--- src/rtl/uart_rx.sv ---
// rtl/uart_rx.sv - 16x oversampling UART receiver (start, DBIT data bits LSB first, stop)
module uart_rx #(
  parameter int DBIT    = 8,
  parameter int SB_TICK = 16
) (
  input  logic            clk,
  input  logic            rst_n,
  input  logic            rx,
  input  logic            s_tick,
  output logic [DBIT-1:0] dout,
  output logic            rx_done_tick,
  output logic            frame_err,
  output logic            busy
);

  localparam int NW = (DBIT > 1) ? $clog2(DBIT) : 1;

  typedef enum logic [1:0] {
    IDLE,
    START,
    DATA,
    STOP
  } state_t;

  state_t          state;
  logic [4:0]      s_cnt;
  logic [NW-1:0]   n_cnt;
  logic [DBIT-1:0] shift;
  logic            rx_meta;
  logic            rx_s;
  logic [DBIT:0]   shift_ext;

  // New bit enters at the MSB so the first (LSB) bit ends up at bit 0.
  assign shift_ext = {rx_s, shift};

  // Two-flop synchronizer for the asynchronous line; resets to idle-high.
  always_ff @(posedge clk or negedge rst_n) begin
    if (!rst_n) begin
      rx_meta <= 1'b1;
      rx_s    <= 1'b1;
    end else begin
      rx_meta <= rx;
      rx_s    <= rx_meta;
    end
  end

  // Receive FSM with registered dout, done/error pulses and busy flag.
  always_ff @(posedge clk or negedge rst_n) begin
    if (!rst_n) begin
      state        <= IDLE;
      s_cnt        <= '0;
      n_cnt        <= '0;
      shift        <= '0;
      dout         <= '0;
      rx_done_tick <= 1'b0;
      frame_err    <= 1'b0;
      busy         <= 1'b0;
    end else begin
      rx_done_tick <= 1'b0;
      frame_err    <= 1'b0;
      case (state)
        IDLE: begin
          // Falling edge is seen every clk; qualification happens at mid-bit.
          if (!rx_s) begin
            state <= START;
            s_cnt <= '0;
            busy  <= 1'b1;
          end
        end
        START: begin
          if (s_tick) begin
            if (s_cnt == 5'd7) begin
              if (!rx_s) begin
                state <= DATA;
                s_cnt <= '0;
                n_cnt <= '0;
              end else begin
                // Line went back high before mid-bit: treat as noise.
                state <= IDLE;
                busy  <= 1'b0;
              end
            end else begin
              s_cnt <= s_cnt + 5'd1;
            end
          end
        end
        DATA: begin
          if (s_tick) begin
            if (s_cnt == 5'd15) begin
              shift <= shift_ext[DBIT:1];
              s_cnt <= '0;
              if (n_cnt == NW'(DBIT - 1)) begin
                state <= STOP;
              end else begin
                n_cnt <= n_cnt + 1'b1;
              end
            end else begin
              s_cnt <= s_cnt + 5'd1;
            end
          end
        end
        STOP: begin
          if (s_tick) begin
            if (s_cnt == 5'(SB_TICK - 1)) begin
              // Word is delivered even on a bad stop bit; frame_err flags it.
              dout         <= shift;
              rx_done_tick <= 1'b1;
              frame_err    <= ~rx_s;
              s_cnt        <= '0;
              state        <= IDLE;
              busy         <= 1'b0;
            end else begin
              s_cnt <= s_cnt + 5'd1;
            end
          end
        end
        default: begin
          state <= IDLE;
          busy  <= 1'b0;
        end
      endcase
    end
  end

endmodule

--- config.mk ---
export PLATFORM = ihp-sg13g2
export DESIGN_NAME = uart_rx
export DESIGN_NICKNAME = d
export VERILOG_FILES = /design/src/rtl/uart_rx.sv
export SDC_FILE = /design/constraint.sdc
export NUM_CORES = 1
export LEC_CHECK = 0
export BUFFER_PORTS_ARGS = -buffer_cell sg13g2_buf_2
export CORE_UTILIZATION = 37
export CTS_CLUSTER_DIAMETER = 80
export CTS_CLUSTER_SIZE = 4
export DETAILED_ROUTE_END_ITERATION = 8
export GPL_TIMING_DRIVEN = 0
export PLACE_DENSITY = 0.55
export SYNTH_ARGS = -nofsm -noshare
export SYNTH_HDL_FRONTEND = slang
export SYNTH_SLANG_ARGS = --single-unit
--- constraint.sdc ---
create_clock -name clk -period 2.9 [get_ports clk]
set_input_delay 0.29 -clock clk [delete_from_list [all_inputs] [get_ports clk]]
set_output_delay 0.29 -clock clk [all_outputs]
set_load 0.01 [all_outputs]
==> run summary, run 1 <==
Metal4 usage - 0%
DP HPWL - 2.98 mm
FF+latch count, synth - 31
Area fraction in compound gates after synthesis - 7.57%
Post-synthesis mux area share - 10.6%
Number of cell rows - 21
R2R setup slack - 1.46 ns
Finished Layout Cells - 162
Num tapcells - 0
Ys Warns - 1
Ys flop type - dfrbpq_1
Pwr per Cell Area - 392 mW/mm²
Nets@finish - 167
TritonCTS sink count - 31
Setup Fix Bufs, Post-CTS - 0
RSZ-0062 raised after global routing - no
Max-fanout violation count - 0
Simple-gate share of the synthesized area - 17.8%
Sequential element share of the synthesized area - 59.2%
Hold Path Class - input port to flop
Core area - 0.00655 mm²
Cells after synthesis - 128
Crit Path Max Fanout - 8
Synth Area per Inst - 20.0 µm²
Xor-xnor portion of the synthesized cell area - 0.566%
Setup Viol. Count Final - 0
Root buffer cell - buf_4
Initial core utilization - 39.1%
Final ANT Viol Nets - 0
Max IR drop VDD - 2.19 mV
Placed cell count - 152
Reg clk slew, reported paths - 0.04 ns
Slew Limit Fails - 0
Vias in the first global route - 1,072
First-pass GRT wire length - 6.83 mm
IO Count - 15
Via Count - 994
Largest net degree at the start of global routing - 9
GRT Metal3 Usage - 7.12%
Sum of negative setup slack - 0 ns
DIE HEIGHT - 118 µm
Mapped cell area - 0.00257 mm²
Hold Crit Endpoint - rx_meta$_DFF_PN1_
Final Hold Fails - 0
Global router's overall resource usage - 4.64%
Minimum clock period - 1.44 ns
Clk Latency, worst-skew pair - 0.22 ns
Fin crit share - 49.5%
Syn_nets - 132
CTS Hold Bufs - 0
Gr busiest metal - Metal2
Die span in x - 118 µm
IO Port Bufs - 14
Setup Skew - 0.00623 ns
Worst slew margin - 90.9%
Initial DRC count - 50
Status - completed
Total CTS buffers - 9
CP Class - flop to flop
Max-Cap Viols - 0
Startpoint types - flop
Worst hold stages - 2
Metal2 Usage GRT - 12.1%
Die Footprint - 0.0140 mm²
Largest family of logic cells by synthesized area - simple AND/OR/NAND/NOR gates
Vias per std cell - 6.14
WL per Instance - 25.6 µm
WP data arrival - 1.54 ns
GPL Wtd Cong - 0.447
RR Startpoint - s_cnt[0]$_DFFE_PN0P_
Gr ovfl total - 0
Initial antenna violation count - 0
Required time of the critical path - 3.00 ns
Filler cell count in the final layout - 402
Library cells used by synthesis - 25
Worst R2R End - dout[6]$_DFFE_PN0P_
Peak Freq - 0.696 GHz
CTS tree - done
Final antenna diode count - 0
H-tree level count - 3
Crit path capture type - flop
Pre-antenna DRT Iters - 4
Drt drc - 0
Clock Path Buffers - 2
Leakage - 0.240 µW
Min-delay src - rx
Total wire length - 4.15 mm
Layout cell share with drive strength beyond 1 - 19.1%
Worst Max-Slew Pin Slew - 0.228 ns
Worst R2R Path Depth - 7
PostCTS Resize Cnt - 0
Layout Area Growth over Synthesis - 13.1%
[cell type report]
class                      count  area [µm²]  area share (%)
sequential                    31        1520            52.3
multi-input combinational     85         938            32.3
timing repair buffer          24         200            6.88
clock buffer                   9         131            4.50
buffer                         6        76.2            2.63
inverter                       6        32.7            1.13
clock inverter                 1        5.44           0.188
[power by group]
group          switching (µW)  total, µW  internal, µW
combinational             119        221           102
sequential               40.8        702           662
clock                    98.7        213           114
[critical path: stages, from the launching register on]
cell and delay (ns):
dfrbpq_1 0.24, nand4_1 0.14, buf_4 0.12, nor2_2 0.16, nand4_1 0.18, buf_4 0.12
buf_1 0.18, mux2_1 0.18
[cell usage in the layout (no fill, tap or decap), drive strengths merged, types with 5 or more instances in the layout]
cell type / synthesis / routed
buf: 6 / 39
dfrbpq: 31 / 31
mux2: 15 / 15
a21oi: 12 / 12
nor3: 8 / 8
nor2: 8 / 8
inv: 6 / 7
nand2b: 5 / 5
and2: 5 / 5
o21ai: 5 / 5
[worst max-delay path by stage]
stage                         start                   end  slack [ns]  depth (start not counted)
6_report       s_cnt[0]$_DFFE_PN0P_   dout[6]$_DFFE_PN0P_        1.46                          7
5_1_grt        s_cnt[0]$_DFFE_PN0P_   dout[6]$_DFFE_PN0P_        1.30                          7
4_1_cts        s_cnt[0]$_DFFE_PN0P_   dout[6]$_DFFE_PN0P_        1.45                          7
3_5_place_dp                 s_tick   dout[6]$_DFFE_PN0P_        1.34                          8
3_3_place_gp                 s_tick  shift[0]$_DFFE_PN0P_        1.56                          6
2_1_floorplan                s_tick  shift[6]$_DFFE_PN0P_        1.78                          5
[through the flow]
stage,hold WS [ns],total power (µW),util [%],area [µm²],setup WS [ns]
3_5_place_dp,0.185,929,42.2,2770,1.34
5_1_grt,0.162,1200,44.3,2900,1.30
3_3_place_gp,0.185,907,41.1,2690,1.56
6_report,0.185,1140,44.3,2900,1.46
4_1_cts,0.176,1150,44.3,2900,1.45
2_1_floorplan,0.184,860,-,2570,1.78
[metal layers]
metal	vias up	part of all wire, %	routed length, µm
Metal3	6	43	1780
Metal4	0	0.48	20
Metal5	-	0	0
Metal1	543	-	-
Metal2	445	57	2350
[kinds of logic after synthesis]
group / Yosys count
flops: 31
buf+inv: 12
xor+xnor: 1
simple gates: 49
mux: 15
compound gates: 20
[cell usage after synthesis, drive strengths merged (3+ instances only)]
cell | number | area [µm²]
nand4 | 4 | 43.5
buf | 6 | 76.2
and2 | 5 | 45.4
nor4 | 3 | 32.7
nor3 | 8 | 72.6
inv | 6 | 32.7
nor2 | 8 | 61.7
or2 | 4 | 38.1
a21oi | 12 | 109
nand2b | 5 | 45.4
nor2b | 3 | 27.2
o21ai | 5 | 45.4
nand2 | 3 | 21.8
dfrbpq | 31 | 1520
mux2 | 15 | 272
[sequential cells by signal, indices dropped and copies added (netlist names), 2 cells and up]
name / flops
shift: 8
dout: 8
state: 2
s_cnt: 5
n_cnt: 3
No activity file was read; power rests on OpenSTA's default activity.
==> run 2: changes to the inputs <==
PLACE_DENSITY = 0.57   (was 0.55)
clock period = 1.16 ns   (was 2.9 ns; I/O delays follow)
==> run 2 against run 1 <==
  * Worst setup slack got worse by 1.4 ns
  * Critical path type unchanged
  * Clock skew fell by 0.0026 ns
  * Register-to-register slack got worse by 1.4 ns
  * Fmax rose by 32%
==> run summary, run 2 (synthesis results as in run 1) <==
Peak Freq - 0.920 GHz (+32%)
Smallest hold slack - 0.0909 ns (-0.0937 ns)
Layout cell share with drive strength beyond 1 - 24.7% (+5.6 points)
Die span in x - 118 µm (unchanged)
Setup Viol. Count Final - 0 (unchanged)
Worst Setup SP - s_cnt[2]$_DFFE_PN0P_
Initial core utilization - 39.1% (unchanged)
Worst path most repeated cell - buf_4
Pre-antenna DRT Iters - 4 (unchanged)
Flop pwr share - 60.7% (-1.1 points)
Number of cell rows - 21 (unchanged)
Crit path to - shift[2]$_DFFE_PN0P_
Worst slew margin - 90.7% (-0.20 points)
Sw Ratio - 22.8% (+0.058 points)
Register area - 0.00153 mm² (+0.48%)
Crit path capture type - flop
Core area - 0.00655 mm² (unchanged)
Minimum clock period - 1.09 ns (-0.349 ns)
Worst R2R Path Depth - 6 (-1)
Comb power frac - 21.0% (+1.6 points)
WL per Instance - 24.9 µm (-2.8%)
Most frequent cells in the layout - dfrbpq_1 (27), buf_2 (19), mux2_1 (15)
Total wire length - 4.23 mm (+2.1%)
Metal2 Wirelength - 2.31 mm (-1.6%)
Reg clk slew, reported paths - 0.04 ns (about the same)
GPL Wtd Cong - 0.447 (about the same)
Nets@finish - 175 (+4.8%)
Max-Cap Viols - 0 (unchanged)
CTS tree - done
Regs by FF count - dout x8, shift x8, s_cnt x5
Slew Limit Fails - 0 (unchanged)
Crit Path Max Fanout - 8 (unchanged)
Metal4 WL - 99 µm (+400%)
Total CTS buffers - 9 (unchanged)
DP HPWL - 2.98 mm (-0.27%)
Global router's overall resource usage - 4.49% (-0.15 points)
RSZ-0062 raised after global routing - no
Required time of the critical path - 1.26 ns (-1.74 ns)
IO Port Bufs - 14 (unchanged)
Area occupied by multi-input gates - 956 µm² (+1.9%)
Clk Latency, worst-skew pair - 0.22 ns (about the same)
Via Count - 1,085 (+9.2%)
Final Hold Fails - 0 (unchanged)
Die Footprint - 0.0140 mm² (unchanged)
Routed Metal3 length - 1.82 mm (+2.4%)
Clk pwr share - 18.2% (-0.5 points)
RR Startpoint - s_cnt[2]$_DFFE_PN0P_
Vias in the first global route - 1,102 (+2.8%)
Sw power - 662 µW (+160%)
Initial antenna violation count - 0 (unchanged)
Worst path cell trace - nand4_1, buf_4, nor3_2, buf_2, buf_4, mux2_1
H-tree level count - 3 (unchanged)
Clock Path Buffers - 2 (unchanged)
Gr ovfl total - 0 (unchanged)
Drt drc - 0 (unchanged)
Vias per std cell - 6.38 (+4.0%)
Commonest non-fill, non-tap cell in the layout - dfrbpq_1
R2R setup slack - 0.07 ns (-1.39 ns)
Leakage - 0.236 µW (-1.4%)
Hold Path Class - input port to async pin
Pwr per Cell Area - 959 mW/mm² (+140%)
Filler cell count in the final layout - 388 (-3.5%)
First-pass GRT wire length - 6.78 mm (-0.63%)
Layout Area Growth over Synthesis - 17.8%
Tot Pwr - 2900 µW (+160%)
Fin crit share - 93.7% (+44 points)
CP Class - flop to flop
Max IR drop VDD - 6.02 mV (+170%)
Largest net degree at the start of global routing - 9 (unchanged)
Biggest cell delay along the critical path - 0.19 ns (-0.05 ns)
IO Count - 15 (unchanged)
Setup Skew - 0.00363 ns (-0.00260 ns)
CP max-delay cell - dfrbpq_2
DIE HEIGHT - 118 µm (unchanged)
Max-fanout violation count - 0 (unchanged)
Worst R2R End - shift[2]$_DFFE_PN0P_
Initial DRC count - 48 (-4.0%)
WP data arrival - 1.19 ns (-0.35 ns)
Final antenna diode count - 0 (unchanged)
Root buffer cell - buf_4
Status - completed
Worst Max-Slew Pin Slew - 0.233 ns (+0.00489 ns)
TritonCTS sink count - 31 (unchanged)
Num tapcells - 0 (unchanged)
Int Power - 2240 µW (+150%)
Final ANT Viol Nets - 0 (unchanged)
Startpoint types - flop
[run 2: power groups by stage]
stage	Combinational [µW]	Clock (µW)	Sequential [µW]
floorplan	405	0	1740
global placement	503	0	1760
detailed placement	541	0	1770
CTS	558	546	1760
global route	673	594	1770
finish	610	529	1760
[run 2: metal layers]
| metal | vias to the layer above | track usage [%] | part of all wire (%) |
|---|---|---|---|
| Metal1 | 558 | - | - |
| Metal5 | - | 0 | 0 |
| Metal4 | 0 | 0 | 2.3 |
| Metal2 | 501 | 11.8 | 55 |
| Metal3 | 26 | 6.79 | 43 |
[run 2: area by class of cell]
type                       instances  share of cell area, %
buffer                             6                   2.52
clock buffer                       9                   4.32
clock inverter                     1                  0.180
inverter                           6                   1.08
multi-input combinational         85                   31.6
sequential                        31                   50.5
timing repair buffer              32                   9.78
[run 2: worst min-delay path by stage]
stage                          end  slack, ns  cells after the start
4_1_cts        dout[7]$_DFFE_PN0P_       0.09                      1
6_report       dout[7]$_DFFE_PN0P_       0.09                      1
3_3_place_gp        rx_s$_DFF_PN1_       0.19                      0
5_1_grt        dout[7]$_DFFE_PN0P_       0.08                      1
2_1_floorplan    rx_meta$_DFF_PN1_       0.17                      1
3_5_place_dp        rx_s$_DFF_PN1_       0.19                      0
[run 2: per-stage QoR]
step	setup WS, ns	cell area, µm²	util [%]	instances	TNS, ns
final	0.0729	3020	46.1	170	0
after global placement	-0.0152	2690	41.1	142	-0.0997
after detailed placement	-0.212	2770	42.2	152	-2.67
after CTS	0.0129	2950	45.0	164	0
after floorplan	0.118	2570	-	128	0
after global routing	0.00324	3020	46.1	170	0
[run 2: timing repair]
item / in CTS / in global routing
hold buffers: 1 / 0
endpoints found under the hold margin: 1 / 0
pin swaps: 1 / 3
endpoints found under the setup margin: 16 / 16
setup buffers: 1 / 6
gates resized for setup: 7 / 7
[run 2: critical path, delay by kind of cell (launching register included)]
family                 cells  cell delay (ns)
buffers and inverters      3             0.36
and+or+nand+nor            2             0.24
muxes                      1             0.17
DFF                        1             0.19
